===== config.mk =====
export PLATFORM = ihp-sg13g2
export DESIGN_NAME = rx_bit_unstuffer_flat
export DESIGN_NICKNAME = d
export VERILOG_FILES = /design/src/rtl/usb_rx_pkg.sv /design/src/rtl/rx_bit_unstuffer_if.sv /design/src/rtl/usb_ones_counter.sv /design/src/rtl/rx_bit_unstuffer.sv /design/src/flat_wrapper.sv
export SDC_FILE = /design/constraint.sdc
export NUM_CORES = 1
export LEC_CHECK = 0
export BUFFER_PORTS_ARGS = -buffer_cell sg13g2_buf_4
export CORE_AREA = 20 20 83 86
export CTS_CLUSTER_SIZE = 8
export DETAILED_ROUTE_END_ITERATION = 6
export DIE_AREA = 0 0 103 106
export PLACE_DENSITY_LB_ADDON = 0.05
export SLEW_MARGIN = 20
export SYNTH_ARGS = -nofsm -noshare
export SYNTH_HDL_FRONTEND = slang
export SYNTH_SLANG_ARGS = --single-unit

===== constraint.sdc =====
create_clock -name clk -period 1.1 [get_ports clk]
set_input_delay 0.165 -clock clk [delete_from_list [all_inputs] [get_ports clk]]
set_output_delay 0.165 -clock clk [all_outputs]
set_load 0.005 [all_outputs]

===== src/rtl/usb_rx_pkg.sv =====
// rtl/usb_rx_pkg.sv - shared types and constants for the USB receive path
package usb_rx_pkg;

    typedef enum logic [1:0] {
        IDLE,
        RECEIVE,
        ERROR
    } rx_unstuff_state_t;

    localparam int USB_STUFF_LIMIT = 6;
    localparam logic [7:0] USB_SYNC_BYTE = 8'h80;

endpackage


===== src/rtl/rx_bit_unstuffer_if.sv =====
// rtl/rx_bit_unstuffer_if.sv - decoded-bit input and assembled-byte output bundle
interface rx_bit_unstuffer_if #(
    parameter int BYTE_W = 8
);
    logic              bit_valid;
    logic              decoded_bit;
    logic              packet_active;
    logic [BYTE_W-1:0] byte_out;
    logic              byte_valid;
    logic              stuff_err;
    logic              align_err;

    modport master (
        output bit_valid, decoded_bit, packet_active,
        input  byte_out, byte_valid, stuff_err, align_err
    );

    modport slave (
        input  bit_valid, decoded_bit, packet_active,
        output byte_out, byte_valid, stuff_err, align_err
    );
endinterface


===== src/rtl/usb_ones_counter.sv =====
// rtl/usb_ones_counter.sv - consecutive-ones tracker flagging the bit-stuff slot
module usb_ones_counter
    import usb_rx_pkg::*;
#(
    parameter int LIMIT = USB_STUFF_LIMIT
) (
    input  logic clk,
    input  logic nRST,
    input  logic clear,
    input  logic advance,
    input  logic bit_in,
    output logic is_stuff_slot
);
    localparam int CW = $clog2(LIMIT + 1);
    localparam logic [CW-1:0] LIMIT_CNT = CW'(LIMIT);

    logic [CW-1:0] count;
    logic [CW-1:0] base;
    logic [CW-1:0] count_d;

    // clear and advance may coincide: the bit is then counted from zero
    always_comb begin
        base    = clear ? '0 : count;
        count_d = base;
        if (advance) begin
            if (!bit_in) begin
                count_d = '0;
            end else if (base != LIMIT_CNT) begin
                count_d = base + 1'b1;
            end
        end
    end

    always_ff @(posedge clk or negedge nRST) begin
        if (!nRST) begin
            count <= '0;
        end else begin
            count <= count_d;
        end
    end

    assign is_stuff_slot = (count == LIMIT_CNT);

endmodule


===== src/rtl/rx_bit_unstuffer.sv =====
// rtl/rx_bit_unstuffer.sv - drops USB stuffed bits and assembles LSB-first bytes
module rx_bit_unstuffer
    import usb_rx_pkg::*;
#(
    parameter int STUFF_LIMIT = USB_STUFF_LIMIT,
    parameter int BYTE_W      = 8
) (
    input  logic                 clk,
    input  logic                 nRST,
    rx_bit_unstuffer_if.slave    bus
);
    localparam int BCW = $clog2(BYTE_W);
    localparam logic [BCW-1:0] LAST_BIT = BCW'(BYTE_W - 1);

    rx_unstuff_state_t state_q, state_d;
    logic [BYTE_W-1:0] shift_q, shift_d, shift_base, shift_next;
    logic [BCW-1:0]    bit_cnt_q, bit_cnt_d, bit_cnt_base;
    logic [BYTE_W-1:0] byte_out_q, byte_out_d;
    logic              byte_valid_q, byte_valid_d;
    logic              stuff_err_q, stuff_err_d;
    logic              align_err_q, align_err_d;
    logic              cnt_clear, cnt_advance, take_data, is_stuff_slot;

    usb_ones_counter #(.LIMIT(STUFF_LIMIT)) u_ones (
        .clk           (clk),
        .nRST          (nRST),
        .clear         (cnt_clear),
        .advance       (cnt_advance),
        .bit_in        (bus.decoded_bit),
        .is_stuff_slot (is_stuff_slot)
    );

    always_comb begin
        state_d      = state_q;
        shift_base   = shift_q;
        bit_cnt_base = bit_cnt_q;
        shift_d      = shift_q;
        shift_next   = shift_q;
        bit_cnt_d    = bit_cnt_q;
        byte_out_d   = byte_out_q;
        byte_valid_d = 1'b0;
        stuff_err_d  = 1'b0;
        align_err_d  = 1'b0;
        cnt_clear    = 1'b0;
        cnt_advance  = 1'b0;
        take_data    = 1'b0;

        case (state_q)
            IDLE: begin
                if (bus.packet_active) begin
                    state_d      = RECEIVE;
                    cnt_clear    = 1'b1;
                    shift_base   = '0;
                    bit_cnt_base = '0;
                    shift_d      = '0;
                    bit_cnt_d    = '0;
                    take_data    = bus.bit_valid;
                end
            end
            RECEIVE: begin
                if (!bus.packet_active) begin
                    state_d     = IDLE;
                    align_err_d = (bit_cnt_q != '0);
                end else if (bus.bit_valid) begin
                    if (!is_stuff_slot) begin
                        take_data = 1'b1;
                    end else if (!bus.decoded_bit) begin
                        cnt_advance = 1'b1;
                    end else begin
                        stuff_err_d = 1'b1;
                        state_d     = ERROR;
                    end
                end
            end
            ERROR: begin
                if (!bus.packet_active) begin
                    state_d = IDLE;
                end
            end
            default: state_d = IDLE;
        endcase

        // first received bit drifts down to bit 0 after BYTE_W shifts
        if (take_data) begin
            cnt_advance = 1'b1;
            shift_next  = {bus.decoded_bit, shift_base[BYTE_W-1:1]};
            shift_d     = shift_next;
            if (bit_cnt_base == LAST_BIT) begin
                bit_cnt_d    = '0;
                byte_out_d   = shift_next;
                byte_valid_d = 1'b1;
            end else begin
                bit_cnt_d = bit_cnt_base + 1'b1;
            end
        end
    end

    always_ff @(posedge clk or negedge nRST) begin
        if (!nRST) begin
            state_q      <= IDLE;
            shift_q      <= '0;
            bit_cnt_q    <= '0;
            byte_out_q   <= '0;
            byte_valid_q <= 1'b0;
            stuff_err_q  <= 1'b0;
            align_err_q  <= 1'b0;
        end else begin
            state_q      <= state_d;
            shift_q      <= shift_d;
            bit_cnt_q    <= bit_cnt_d;
            byte_out_q   <= byte_out_d;
            byte_valid_q <= byte_valid_d;
            stuff_err_q  <= stuff_err_d;
            align_err_q  <= align_err_d;
        end
    end

    assign bus.byte_out   = byte_out_q;
    assign bus.byte_valid = byte_valid_q;
    assign bus.stuff_err  = stuff_err_q;
    assign bus.align_err  = align_err_q;

endmodule


===== src/flat_wrapper.sv =====
// flat-port wrapper written by rule: the top's interface ports become plain ports
module rx_bit_unstuffer_flat import usb_rx_pkg::*;
#(
    parameter int STUFF_LIMIT = USB_STUFF_LIMIT,
    parameter int BYTE_W      = 8
)
  (clk, nRST, bus_bit_valid, bus_decoded_bit, bus_packet_active, bus_byte_out, bus_byte_valid, bus_stuff_err, bus_align_err);
  rx_bit_unstuffer_if #(.BYTE_W(BYTE_W)) bus_i ();
  input  logic clk;
  input  logic nRST;
  input wire logic [$bits(bus_i.bit_valid)-1:0] bus_bit_valid;
  input wire logic [$bits(bus_i.decoded_bit)-1:0] bus_decoded_bit;
  input wire logic [$bits(bus_i.packet_active)-1:0] bus_packet_active;
  output wire logic [$bits(bus_i.byte_out)-1:0] bus_byte_out;
  output wire logic [$bits(bus_i.byte_valid)-1:0] bus_byte_valid;
  output wire logic [$bits(bus_i.stuff_err)-1:0] bus_stuff_err;
  output wire logic [$bits(bus_i.align_err)-1:0] bus_align_err;
  assign bus_i.bit_valid = bus_bit_valid;
  assign bus_i.decoded_bit = bus_decoded_bit;
  assign bus_i.packet_active = bus_packet_active;
  assign bus_byte_out = bus_i.byte_out;
  assign bus_byte_valid = bus_i.byte_valid;
  assign bus_stuff_err = bus_i.stuff_err;
  assign bus_align_err = bus_i.align_err;
  rx_bit_unstuffer #(.STUFF_LIMIT(STUFF_LIMIT), .BYTE_W(BYTE_W)) u_core (.clk(clk), .nRST(nRST), .bus(bus_i));
endmodule

== Yosys cells after proc, flatten, opt, wreduce, memory -nomap -nowiden ==
Cells that the tools add are included.

* Register bits: 26
* Input bits: 5
* Output and inout bits: 11
* Word-level logic and storage cells: 64

* $add $sub $neg: 2
* Equal/unequal tests: 10
* Muxes and demuxes: 40
* Reductions and logical operators: 4

{| class="wikitable"
|+ Operators with widths
! cell !! number
|-
| 3-bit two-way mux || 8
|-
| 8-bit two-way mux || 3
|-
| 1-bit two-way mux || 21
|-
| 2-bit two-way mux || 6
|-
| 3-bit != test (second input constant) || 3
|-
| 3-bit by 1-bit adder with 3-bit output (second input constant) || 2
|-
| 3-bit == test (second input constant) || 2
|-
| 2-bit case mux with 3 select lines || 1
|-
| 5-bit AND reduction || 1
|-
| 2-bit != test (second input constant) || 2
|-
| 3-bit by 2-bit != test with 1-bit output (second input constant) || 1
|-
| 3-bit nonzero test || 1
|-
| 2-bit by 1-bit == test with 1-bit output (second input constant) || 1
|-
| 2-bit == test (second input constant) || 1
|-
| 2-bit zero test || 1
|-
| 1-bit case mux with 2 select lines || 1
|-
| 2-bit AND reduction || 1
|}

== Depth between registers and ports, before layout ==
Gate-level depths: netlist of run 1.

* Depth in word-level cells: 7
* Mapped depth: 6
* Depth with buffers taken out: 4

== Cells and area by module ==
From an unflattened synthesis of run 1, not the netlist that was laid out.

* Cells, all modules: 102
* Area, all modules: 2,048.4 um2

{| class="wikitable"
|+ Modules (own cells, without submodules)
! module !! instances !! cells an instance !! area each (um2)
|-
| rx_bit_unstuffer || 1 || 80 || 1,738.2
|-
| usb_ones_counter || 1 || 22 || 310.2
|}

== Worst setup path after synthesis of run 1 ==
OpenSTA, ideal clock, no wires.

* Path type: flip-flop to flip-flop
* Start point: reg u_core.state_q[1]
* End point: reg u_core.byte_out_q[0] (netlist: u_core.bus.byte_out[0])
* Setup time: 0.118 ns
* Arrival time: 0.797 ns
* Data required time: 0.982 ns
* Path slack: 0.185 ns
* Stages on the path, launching flop included: 6
* Clock period less this slack: 0.915 ns
* Cell sequence: dfrbpq_1 > nand3b_1 > buf_4 > or4_1 > buf_4 > mux2_1

* Cells in the longest elaborated chain, start to end: 4

{| class="wikitable"
|+ RTL lines
! what !! line !! source
|-
| start, declared || rx_bit_unstuffer.sv:15 || <nowiki>rx_unstuff_state_t state_q, state_d;</nowiki>
|-
| start signal, assigned || rx_bit_unstuffer.sv:108 || <nowiki>state_q <= state_d;</nowiki>
|-
| 2-bit zero test || rx_bit_unstuffer.sv:48 || <nowiki>case (state_q)</nowiki>
|-
| 3-bit two-way mux || rx_bit_unstuffer.sv:48 ||
|-
| 3-bit == test || rx_bit_unstuffer.sv:88 || <nowiki>if (bit_cnt_base == LAST_BIT) begin</nowiki>
|-
| 2-bit AND reduction (no source line) || n/a ||
|-
| end signal, assigned || rx_bit_unstuffer.sv:111 || <nowiki>byte_out_q <= byte_out_d;</nowiki>
|-
| end, declared || rx_bit_unstuffer.sv:18 || <nowiki>logic [BYTE_W-1:0] byte_out_q, byte_out_d;</nowiki>
|}

Several ways; a longest one is shown, not always the timed one. The select of a mux whose other input is x is not followed.
A chain may end at the register's enable or synchronous reset.

== Final worst setup path of run 1 ==
* Start point: reg u_core.state_q[1]
* End point: reg u_core.bit_cnt_q[2]

* Cells in the longest elaborated chain, start to end: 5

{| class="wikitable"
|+ RTL lines
! what !! line !! source
|-
| 2-bit zero test || rx_bit_unstuffer.sv:48 ||
|-
| 3-bit two-way mux || rx_bit_unstuffer.sv:48 ||
|-
| 3-bit by 1-bit adder with 3-bit output / 3-bit == test (equally long branches) || rx_bit_unstuffer.sv:93, rx_bit_unstuffer.sv:88 ||
|-
| 3-bit two-way mux || rx_bit_unstuffer.sv:88 ||
|-
| 3-bit two-way mux * || rx_bit_unstuffer.sv:84 || <nowiki>if (take_data) begin</nowiki>
|-
| via u_core.bit_cnt_d[2] || rx_bit_unstuffer.sv:17 || <nowiki>logic [BCW-1:0] bit_cnt_q, bit_cnt_d, bit_cnt_base;</nowiki>
|-
| end signal, assigned || rx_bit_unstuffer.sv:110 || <nowiki>bit_cnt_q <= bit_cnt_d;</nowiki>
|-
| end, declared || rx_bit_unstuffer.sv:17 ||
|}

The timed path passes the listed nets; every way through them passes the cells marked *.

==> impl_results.md, run 1 <==
* Status: finished, final reports clean
* HP Start: bus_packet_active
* Post-DP HPWL at 2450 microns
* Mapped cell area at between 0.002 and 0.0025 sq mm
* Synth cell types at 22
* Synth top area cells: dfrbpq_1, mux2_1, nand2_1
* P_int at 0.00148 W
* Clk pwr share at between 10% and 20%
* Skew final at 11.7 ps
* Antenna cell count at 0
* TritonCTS clock tree: done
* # Post-CTS Setup Buffers at 0
* Cells after synthesis at 111
* IO Port Bufs at 15
* Most common cell in the netlist: dfrbpq_1
* Tapcell Cnt at 0
* Setup crit start kind: flip-flop
* # setup viols final at 0
* Vias in the first global route at 906
* Final hold viol count at 0
* CTS buffer count at 5
* Crit path from: u_core.state_q[1]
* Final wirelength at 3240 microns
* Drt drc at 0
* Largest net degree at the start of global routing at 9
* Width of the chip at 103 microns
* First-pass GRT wire length at 5200 microns
* Nets at around 150
* Number of core rows at 16
* Clk buf depth at 2
* Root buffer cell: buf_2
* Total core area at 0.00377 sq mm
* Sw Ratio at 16.0%
* Fill count at 184
* Pwr/cell area at 712 mW/mm^2
* Syn avg cell area at 19.0 sq um
* Area of the die at 0.0109 sq mm
* Launching point of the worst reg2reg path: u_core.state_q[1]
* Final Total Pwr at about 0.0018 W
* Max-fanout violation count at 0
* Transition time of the tightest slew-check pin at around 220 ps
* Synth top cells by count: dfrbpq_1, nand2_1, a21oi_1
* DIE HEIGHT at ~110 microns
* Worst-skew pair later-pin latency at 210 ps
* Post-synth top area share at 60.3%
* Net count after synthesis at ~120
* Register area share after synthesis at 60.3%
* HP Class: input pin to flip-flop
* Setup Crit Path Kind: flip-flop to flip-flop
* Via Count at between 800 and 900
* Syn. warnings at 1
* Fmax at between 900 and 1000 MHz
* Dominant cell type by area after synthesis: dfrbpq_1
* VDD IR-drop max at 1.84 mV
* Global route overflow at 0
* WP data required at 1180 ps
* Iter 0 DRT Violations at 54
* Switching pwr at 0.000282 W
* Starting Density at 56.0%
* Leak Pwr at 96.5 nW
* IO Count at 16
* CTS sink count at 26
* Sequential share of power at 76.9%
* Pins Over Slew Limit at 0
* H-Tree Depth at 2
* Slowest cell on the critical path: dfrbpq_1
* Crit path arrival time at 1090 ps
* P&R area growth vs syn at 16.9%
* Vias/cell at around 6.0
* Max_cap viols at 0
* Clock transition at path regs at 70 ps
* Worst path max stage delay at 210 ps
* Final ANT Viol Nets at 0
* Combinational Power Share at 6.7%
* Final Wtd Congestion at between 0.4 and 0.5
* Share of cells above drive strength 1 at 17.4%
* Min Tclk post-route at 1020 ps
* Worst Setup End Kind: flip-flop
* Total negative slack at 0 ps
* DRT Pass-1 Iters at 4
* CP Max Fanout at 6
* Relative slew slack at 91.4%
* Commonest register cell after synthesis: dfrbpq_1
* Gr usage total at 4.46%
* Worst-path cell chain: nand3b_1 > buf_1 > a21o_1 > or3_1 > a21oi_1
* Routed WL per cell at 22.5 microns
* RSZ-0062 raised after global routing: false
* Post-synthesis register bit count at 26
* Initial antenna violation count at 0
* Tcrit/Tclk final at 92.7%
-- state kept, by name, indices dropped and copies added, names as in the netlist --
name / count
u_core.shift_q: 7
u_core.u_ones.count: 3
u_core.bus.stuff_err: 1
u_core.bus.align_err: 1
u_core.state_q: 2
u_core.bit_cnt_q: 3
u_core.bus.byte_out: 8
u_core.bus.byte_valid: 1
-- routing by layer --
layer	global-route usage, %	part of all wire, %	routed length, microns	up-vias
Metal1	-	-	-	462
Metal2	10.5	48	1570	390
Metal3	7.70	50	1620	11
Metal4	0	1.8	57	0
Metal5	0	0	0	-
-- power groups by stage --
stage	registers [W]	logic [W]	clock network (W)
after floorplan	0.00137	0.0000653	0
after global placement	0.00138	0.000117	0
after detailed placement	0.00138	0.000117	0
after CTS	0.00135	0.000119	0.000301
after global routing	0.00135	0.000133	0.000336
final	0.00135	0.000118	0.000287
-- area by class of cell --
cell class / count / area (sq um) / share of cell area (%)
inverters: 5 / 27.2 / 1.10
multi-input cells: 77 / 767 / 31.1
repair buffers: 29 / 345 / 14.0
clock inverters: 2 / 10.9 / 0.441
clock buffers: 5 / 45.4 / 1.84
flip-flops and latches: 26 / 1270 / 51.6
-- critical path: cells and delay by family, from the launching register on --
| kind | cells | cell delay (ps) |
|---|---|---|
| simple gates | 2 | 290 |
| buf+inv | 1 | 140 |
| compound gates | 2 | 260 |
| flops | 1 | 210 |
-- per-stage QoR --
step / utilization, % / hold WS (ps) / instance area, sq um / setup slack, ps / cells
global placement: 63.9 / 298 / 2410 / 92.0 / 137
CTS: 65.4 / 90.0 / 2470 / 51.1 / 144
global route: 65.4 / 74.0 / 2470 / 10.9 / 144
floorplan: - / 224 / 2110 / 185 / 111
finish: 65.4 / 105 / 2470 / 80.1 / 144
detailed placement: 63.9 / 292 / 2410 / 60.9 / 137
-- repair_timing --
action	CTS	global route
endpoints found under the setup margin	0	3
hold buffers	0	0
gates resized for setup	0	1
-- final timing paths --
check,to,slack (ps),cells after the start
max,u_core.bit_cnt_q[2],80,5
min,u_core.bus.align_err,100,2
max reg2reg,u_core.bit_cnt_q[2],80,5
min reg2reg,u_core.shift_q[1],310,2
max in group asynchronous,u_core.bus.byte_out[0],640,2
min in group asynchronous,u_core.u_ones.count[0],160,1
-- logic make-up (layout without fill, tap and decap cells) --
| kind of cell | count (synthesis) | in the layout | synth area share [%] |
|---|---|---|---|
| AO/OA/AOI/OAI | 17 | 17 | 7.82 |
| XOR/XNOR | 1 | 1 | 0.687 |
| buffers and inverters | 8 | 41 | 3.35 |
| flip-flops | 26 | 26 | 60.3 |
| multiplexers | 8 | 8 | 6.87 |
| AND/OR/NAND/NOR | 51 | 51 | 21.0 |
-- cell usage in the layout (no fill, tap or decap) --
cell and instances:
mux2_1 8, buf_1 11, nand3_1 7, nand2_1 20, a22oi_1 1, buf_8 1, a21oi_1 9, o21ai_1 5
and2_1 2, xnor2_1 1, nor2b_1 2, inv_1 7, or4_1 1, nor2b_2 1, nand2b_1 4, nor3_1 4
nor2_1 5, nand3b_1 3, a21oi_2 1, or3_1 1, buf_4 16, buf_2 6, dfrbpq_1 26, a21o_1 1
nor4_1 1
Note: power is estimated with default switching activity, not from simulation.
==> run 2: changes to the inputs <==
GPL_TIMING_DRIVEN = 0   (was not set)
clock period = 1.2 ns   (was 1.1 ns; I/O delays follow)
==> run 2 against run 1 <==
Compared with the run above:
- first-iteration DRC count shrank 13%
- sequential cell count is the same
- design area is essentially flat
- power shrank 8.2%
- worst hold slack gained 9.1 ps
- worst setup slack gained 28 ps
- global-route usage grew 0.13 points
- sequential share of layout area grew 0.11 points
- clock-buffer cell count is the same
- register-to-register slack gained 30 ps
- critical path type unchanged
- critical endpoint unchanged
- largest power group unchanged
==> impl_results.md, run 2 (synthesized netlist as in run 1, its figures left out) <==
* Relative slew slack at 91.2% (-0.19 points)
* IO Port Bufs at 15 (unchanged)
* CP bufs+invs at 3 (+2)
* Setup Crit Path Kind: flip-flop to flip-flop
* Final instance area at 0.00247 sq mm (about the same)
* Transition time of the tightest slew-check pin at 221 ps (+4.80 ps)
* Final Wtd Congestion at 0.470 (-0.51%)
* Slowest cell on the critical path: dfrbpq_1
* First-pass GRT wire length at 5290 microns (+1.8%)
* DIE HEIGHT at 106 microns (unchanged)
* Final Total Pwr at 0.00161 W (-8.2%)
* Final ANT Viol Nets at 0 (unchanged)
* Setup WS pre-CTS at -38.8 ps (-99.6 ps)
* Total negative slack at 0 ps (unchanged)
* Clock transition at path regs at 80 ps (about the same)
* Setup crit start kind: flip-flop
* Iter 0 DRT Violations at 47 (-13%)
* Area of the die at 0.0109 sq mm (unchanged)
* # setup viols final at 0 (unchanged)
* CP Max Fanout at 8 (+2)
* Commonest non-fill, non-tap cell in the layout: dfrbpq_1
* Routed WL per cell at 22.9 microns (+1.8%)
* RSZ-0062 raised after global routing: false
* Tcrit/Tclk final at 91.0% (-1.7 points)
* Nets at 148 (-0.67%)
* Final worst slack at 108 ps (+27.5 ps)
* Width of the chip at 103 microns (unchanged)
* Slack of the worst reg-to-reg path at 110 ps (+30 ps)
* Root buffer cell: buf_2
* Starting Density at 56.0% (unchanged)
* Dpl cells at 135 (-1.5%)
* Vias/cell at 6.11 (+2.0%)
* IO Count at 16 (unchanged)
* Worst-case reg-to-reg path depth at 7 (+2)
* Worst-skew pair later-pin latency at 210 ps (about the same)
* Tapcell Cnt at 0 (unchanged)
* DRT Pass-1 Iters at 4 (unchanged)
* Share of cells above drive strength 1 at 20.3% (+2.9 points)
* CP top delay family: buffers and inverters
* WP data required at 1280 ps (+100 ps)
* Fmax at 915 MHz (-6.6%)
* Area after DPL at 0.00240 sq mm (-0.68%)
* Non-filler instance count after layout at 143 (-0.69%)
* Global route overflow at 0 (unchanged)
* Leak Pwr at 96.1 nW (-0.42%)
* Launching point of the worst reg2reg path: u_core.state_q[1]
* Post-DP HPWL at 2430 microns (-0.91%)
* TritonCTS clock tree: done
* Reg2reg end: u_core.bit_cnt_q[2]
* Fill count at 182 (-1.1%)
* Largest net degree at the start of global routing at 9 (unchanged)
* Total core area at 0.00377 sq mm (unchanged)
* Max-fanout violation count at 0 (unchanged)
* Initial antenna violation count at 0 (unchanged)
* Crit path arrival time at 1170 ps (+80 ps)
* CTS buffer count at 5 (unchanged)
* H-Tree Depth at 2 (unchanged)
* Largest register FFs at 8 (unchanged)
* Skew final at 7.26 ps (-4.48 ps)
* Hold Path Stages at 2 (unchanged)
* Vias in the first global route at 896 (-1.1%)
* Critical path's most frequent cell: buf_4
* Hold-critical path endpoint: u_core.bus.align_err
* Pwr/cell area at 653 mW/mm^2 (-8.3%)
* VDD IR-drop max at 4.29 mV (+130%)
* # hold bufs at CTS at 0 (unchanged)
* Final wirelength at 3280 microns (+1.1%)
* HP Start: bus_packet_active
* Pins Over Slew Limit at 0 (unchanged)
* Via Count at 874 (+1.3%)
* Max_cap viols at 0 (unchanged)
* Gr usage total at 4.59% (+0.13 points)
* Final hold viol count at 0 (unchanged)
* Worst-path cell chain: nand3b_1 > buf_4 > a21o_1 > buf_4 > buf_2 > or3_1 > a21oi_1
* Worst Setup End Kind: flip-flop
* CTS sink count at 26 (unchanged)
* Clk buf depth at 2 (unchanged)
* P&R area growth vs syn at 17.0% (about the same)
* Min Tclk post-route at 1090 ps (+72.5 ps)
* Status: finished, final reports clean
* Commonest non-fill, non-tap cells in the layout: dfrbpq_1, nand2_1, buf_4
* HP Class: input pin to flip-flop
* Drt drc at 0 (unchanged)
* Number of core rows at 16 (unchanged)
* Antenna cell count at 0 (unchanged)
* Worst path max stage delay at 210 ps (about the same)
==> run 2: changes by cell type in the layout (fill, tap and decap cells not counted), sizes merged <==
| cell | before | now |
|---|---|---|
| buf | 34 | 33 |
==> run 2: timing repair <==
item | 4_1_cts | 5_1_grt
setup buffers | 0 | 1
resized for setup | 1 | 4
endpoints found under the hold margin | 0 | 0
endpoints found under the setup margin | 7 | 13
==> run 2: worst max-delay path by stage <==
stage / from / end / cells past startpoint
floorplan: u_core.state_q[1] / u_core.bus.byte_out[0] / 5
global placement: bus_packet_active / u_core.u_ones.count[0] / 5
detailed placement: u_core.state_q[0] / u_core.bus.byte_out[6] / 6
CTS: u_core.u_ones.count[1] / u_core.bit_cnt_q[2] / 6
global route: u_core.u_ones.count[0] / u_core.bus.byte_out[6] / 6
finish: u_core.state_q[1] / u_core.bit_cnt_q[2] / 7
==> run 2: through the flow <==
stage | hold slack, ps | utilization (%)
2_1_floorplan | 239 | -
3_3_place_gp | 288 | 61.7
3_5_place_dp | 300 | 63.5
4_1_cts | 101 | 65.0
5_1_grt | 93.0 | 65.5
6_report | 114 | 65.5
==> run 2: power breakdown <==
part	switching (W)	internal, W	total (W)
clock	0.000177	0.0000890	0.000266
sequential	0.0000255	0.00121	0.00124
combinational	0.0000577	0.0000506	0.000108
total	0.000260	0.00135	0.00161
==> run 2: layer usage <==
metal,track usage [%],wire [microns],vias to the layer above
Metal5,0,0,-
Metal4,0,90,0
Metal2,11.3,1630,402
Metal1,-,-,460
Metal3,7.60,1550,12
==> run 2: layout make-up <==
cell class	instances	area, sq um	share of cell area (%)
buffer	3	43.5	1.76
sequential	26	1280	51.7
inverter	5	27.2	1.10
multi-input combinational	77	767	31.1
clock inverter	2	10.9	0.441
clock buffer	5	45.4	1.84
timing repair buffer	25	299	12.1
==> run 3: changes to the inputs <==
SYNTH_HIERARCHICAL = 1   (was not set)
==> run 3 against run 2 <==
Compared with the run above:
- power hardly changed
- core utilization shrank 0.77 points
- maximum frequency is 6.1% lower
- clock-buffer cell count unchanged
- final cell count is 4.9% lower
- worst hold slack better by 3.8 ps
- global-route usage decreased by 0.29 points
- routed wire length fell by 1.1%
- critical path type unchanged
- largest cell class unchanged
- largest power group unchanged
- highest routed layer unchanged
==> impl_results.md, run 3 <==
* Global route overflow at 0 (unchanged)
* Routed WL per cell at 23.8 microns (+4.0%)
* Post-synthesis register bit count at 26 (unchanged)
* Gr usage total at 4.30% (-0.29 points)
* Syn. warnings at 5 (+4)
* Commonest non-fill, non-tap cells in the layout: dfrbpq_1, buf_4, nand2_1
* Pwr/cell area at 661 mW/mm^2 (+1.1%)
* Synth top cells by count: dfrbpq_1, nand2_1, a21oi_1
* Slowest cell on the critical path: dfrbpq_2
* Tapcell Cnt at 0 (unchanged)
* Leak Pwr at 98.7 nW (+2.7%)
* Commonest non-fill, non-tap cell in the layout: dfrbpq_1
* Net count after synthesis at 107 (-7.8%)
* Width of the chip at 103 microns (unchanged)
* WP data required at 1290 ps (about the same)
* Vias/cell at 6.14 (+0.46%)
* IO Count at 16 (unchanged)
* Final worst slack at 36.7 ps (-70.9 ps)
* DRT Pass-1 Iters at 4 (unchanged)
* Synth top area cells: dfrbpq_1, mux2_1, nand2_1
* CTS buffer count at 5 (unchanged)
* Final hold viol count at 0 (unchanged)
* First-pass GRT wire length at 5160 microns (-2.5%)
* Clk buf depth at 2 (unchanged)
* DIE HEIGHT at 106 microns (unchanged)
* Starting Density at 54.3% (-1.7 points)
* Drt drc at 0 (unchanged)
* Commonest register cell after synthesis: dfrbpq_1
* Final wirelength at 3240 microns (-1.1%)
* Tcrit/Tclk final at 96.9% (+5.9 points)
* Total core area at 0.00377 sq mm (unchanged)
* Nets at 141 (-4.7%)
* TritonCTS clock tree: done
* Max-fanout violation count at 0 (unchanged)
* CP Max Fanout at 8 (unchanged)
* Crit path arrival time at 1250 ps (+80 ps)
* CTS sink count at 26 (unchanged)
* Post-DP HPWL at 2260 microns (-7.1%)
* # hold bufs at CTS at 0 (unchanged)
* Initial antenna violation count at 0 (unchanged)
* Setup crit start kind: flip-flop
* Via Count at 835 (-4.5%)
* Most common cell in the netlist: dfrbpq_1
* Syn avg cell area at 20.1 sq um (+5.6%)
* Cells after synthesis at 102 (-8.1%)
* Utilization after layout at 64.7% (-0.77 points)
* Number of core rows at 16 (unchanged)
* Area of the die at 0.0109 sq mm (unchanged)
* Max_cap viols at 0 (unchanged)
* Vias in the first global route at 843 (-5.9%)
* Worst path max stage delay at 210 ps (about the same)
* P&R area growth vs syn at 19.2%
* Mapped cell area at 0.00205 sq mm (-3.0%)
* Setup WS pre-CTS at -223 ps (-184 ps)
* Iter 0 DRT Violations at 37 (-21%)
* Pins Over Slew Limit at 0 (unchanged)
* Relative slew slack at 90.6% (-0.63 points)
* Skew final at 6.69 ps (-0.569 ps)
* Fmax at 860 MHz (-6.1%)
* Worst hold slack at 118 ps (+3.77 ps)
* Final ANT Viol Nets at 0 (unchanged)
* Status: finished, final reports clean
* Worst Setup End Kind: flip-flop
* Synth cell types at 23 (+4.5%)
* Clock transition at path regs at 80 ps (about the same)
* Share of cells above drive strength 1 at 23.5% (+3.2 points)
* Antenna cell count at 0 (unchanged)
* Largest register FFs at 8 (unchanged)
* Non-filler instance count after layout at 136 (-4.9%)
* Root buffer cell: buf_2
* Largest net degree at the start of global routing at 9 (unchanged)
* Worst-skew pair later-pin latency at 200 ps (about the same)
* Dpl cells at 125 (-7.4%)
* Final Wtd Congestion at 0.473 (+0.81%)
* Register area share after synthesis at 62.2% (+1.9 points)
* Post-synth top area share at 62.2% (+1.9 points)
* # setup viols final at 0 (unchanged)
* Critical path's most frequent cell: buf_8
* Setup Crit Path Kind: flip-flop to flip-flop
* IO Port Bufs at 15 (unchanged)
* HP Class: input pin to flip-flop
* Fill count at 182 (unchanged)
* Dominant cell type by area after synthesis: dfrbpq_1
* Worst-path cell chain: nor2b_1 > and2_2 > nor3_2 > and4_1 > buf_8 > buf_8 > mux2_1
* Transition time of the tightest slew-check pin at 237 ps (+15.7 ps)
* Min Tclk post-route at 1160 ps (+70.9 ps)
* VDD IR-drop max at 7.39 mV (+72%)
* H-Tree Depth at 2 (unchanged)
==> run 3: cell count changes after synthesis, moves of 2 or more <==
| cell | before | now |
|---|---|---|
| nand2_1 | 20 | 15 |
| nand3_1 | 7 | 2 |
| nand2b_1 | 4 | 8 |
| buf_4 | 3 | 0 |
| nor2_1 | 5 | 2 |
| nor3_1 | 4 | 1 |
| and2_1 | 2 | 4 |
| nand3b_1 | 3 | 1 |
| nand4_1 | 0 | 2 |
| nor2b_1 | 2 | 4 |
==> run 3: worst max-delay path: cells and delay by family, from the launching register on <==
kind,cells,cell delay [ps]
AND/OR/NAND/NOR,4,520
flip-flops,1,210
buffers and inverters,2,170
multiplexers,1,160
==> run 3: path summary, 6_finish.rpt <==
| kind | slack, ps | endpoint | from | cells after the start |
|---|---|---|---|---|
| min in group asynchronous | 290 | u_core/u_ones/count[1] | nRST | 2 |
| worst min register to register | 300 | u_core/bus.align_err | u_core/state_q[1] | 1 |
| worst max-delay path | 40 | u_core/bus.byte_out[1] | u_core/u_ones/count[1] | 7 |
| worst max register to register | 40 | u_core/bus.byte_out[1] | u_core/u_ones/count[1] | 7 |
| worst min-delay path | 120 | u_core/bus.align_err | bus_packet_active | 2 |
| max in group asynchronous | 600 | u_core/state_q[0] | nRST | 3 |
==> run 3: repair_timing <==
action                                 CTS  global route
endpoints found under the hold margin    0             0
pin swaps                                1             2
setup endpoints to repair               14            14
setup buffers                            2             2
resized for setup                        5             5
==> run 3: layer usage <==
metal | part of all wire (%) | vias to the layer above | wire length (microns) | track usage (%)
Metal1 | - | 432 | - | -
Metal2 | 55 | 385 | 1800 | 11.5
Metal3 | 42 | 18 | 1360 | 6.45
Metal4 | 2.6 | 0 | 85 | 0
Metal5 | 0 | - | 0 | 0
==> run 3: through the flow <==
stage	setup TNS [ps]	power (W)	instance area, sq um
after floorplan	0	0.00131	2050
after global placement	0	0.00135	2270
after detailed placement	-1690	0.00136	2320
after CTS	0	0.00161	2410
after global routing	-77.3	0.00167	2440
final	0	0.00161	2440
==> run 3: layout make-up <==
class	instances	area (sq um)	share of cell area, %
Buffer	2	32.7	1.34
Inverter	5	27.2	1.11
Clock buffer	5	45.4	1.86
Clock inverter	2	10.9	0.446
Multi-Input combinational cell	69	722	29.6
Timing Repair Buffer	27	325	13.3
Sequential cell	26	1280	52.4
==> run 3: logic make-up (layout without fill, tap and decap cells) <==
logic type             Yosys count  count (layout)  synth area share [%]
flip-flops                      26              26                  62.2
AND/OR/NAND/NOR                 42              42                  18.2
buffers and inverters            7              41                  2.92
XOR/XNOR                         2               2                  1.42
multiplexers                     9               9                  8.06
AO/OA/AOI/OAI                   16              16                  7.26
==> run 3: power breakdown <==
group          switching (W)  total (W)  internal (W)
logic              0.0000563   0.000108     0.0000520
clock network       0.000175   0.000264     0.0000890
registers          0.0000245    0.00124       0.00122
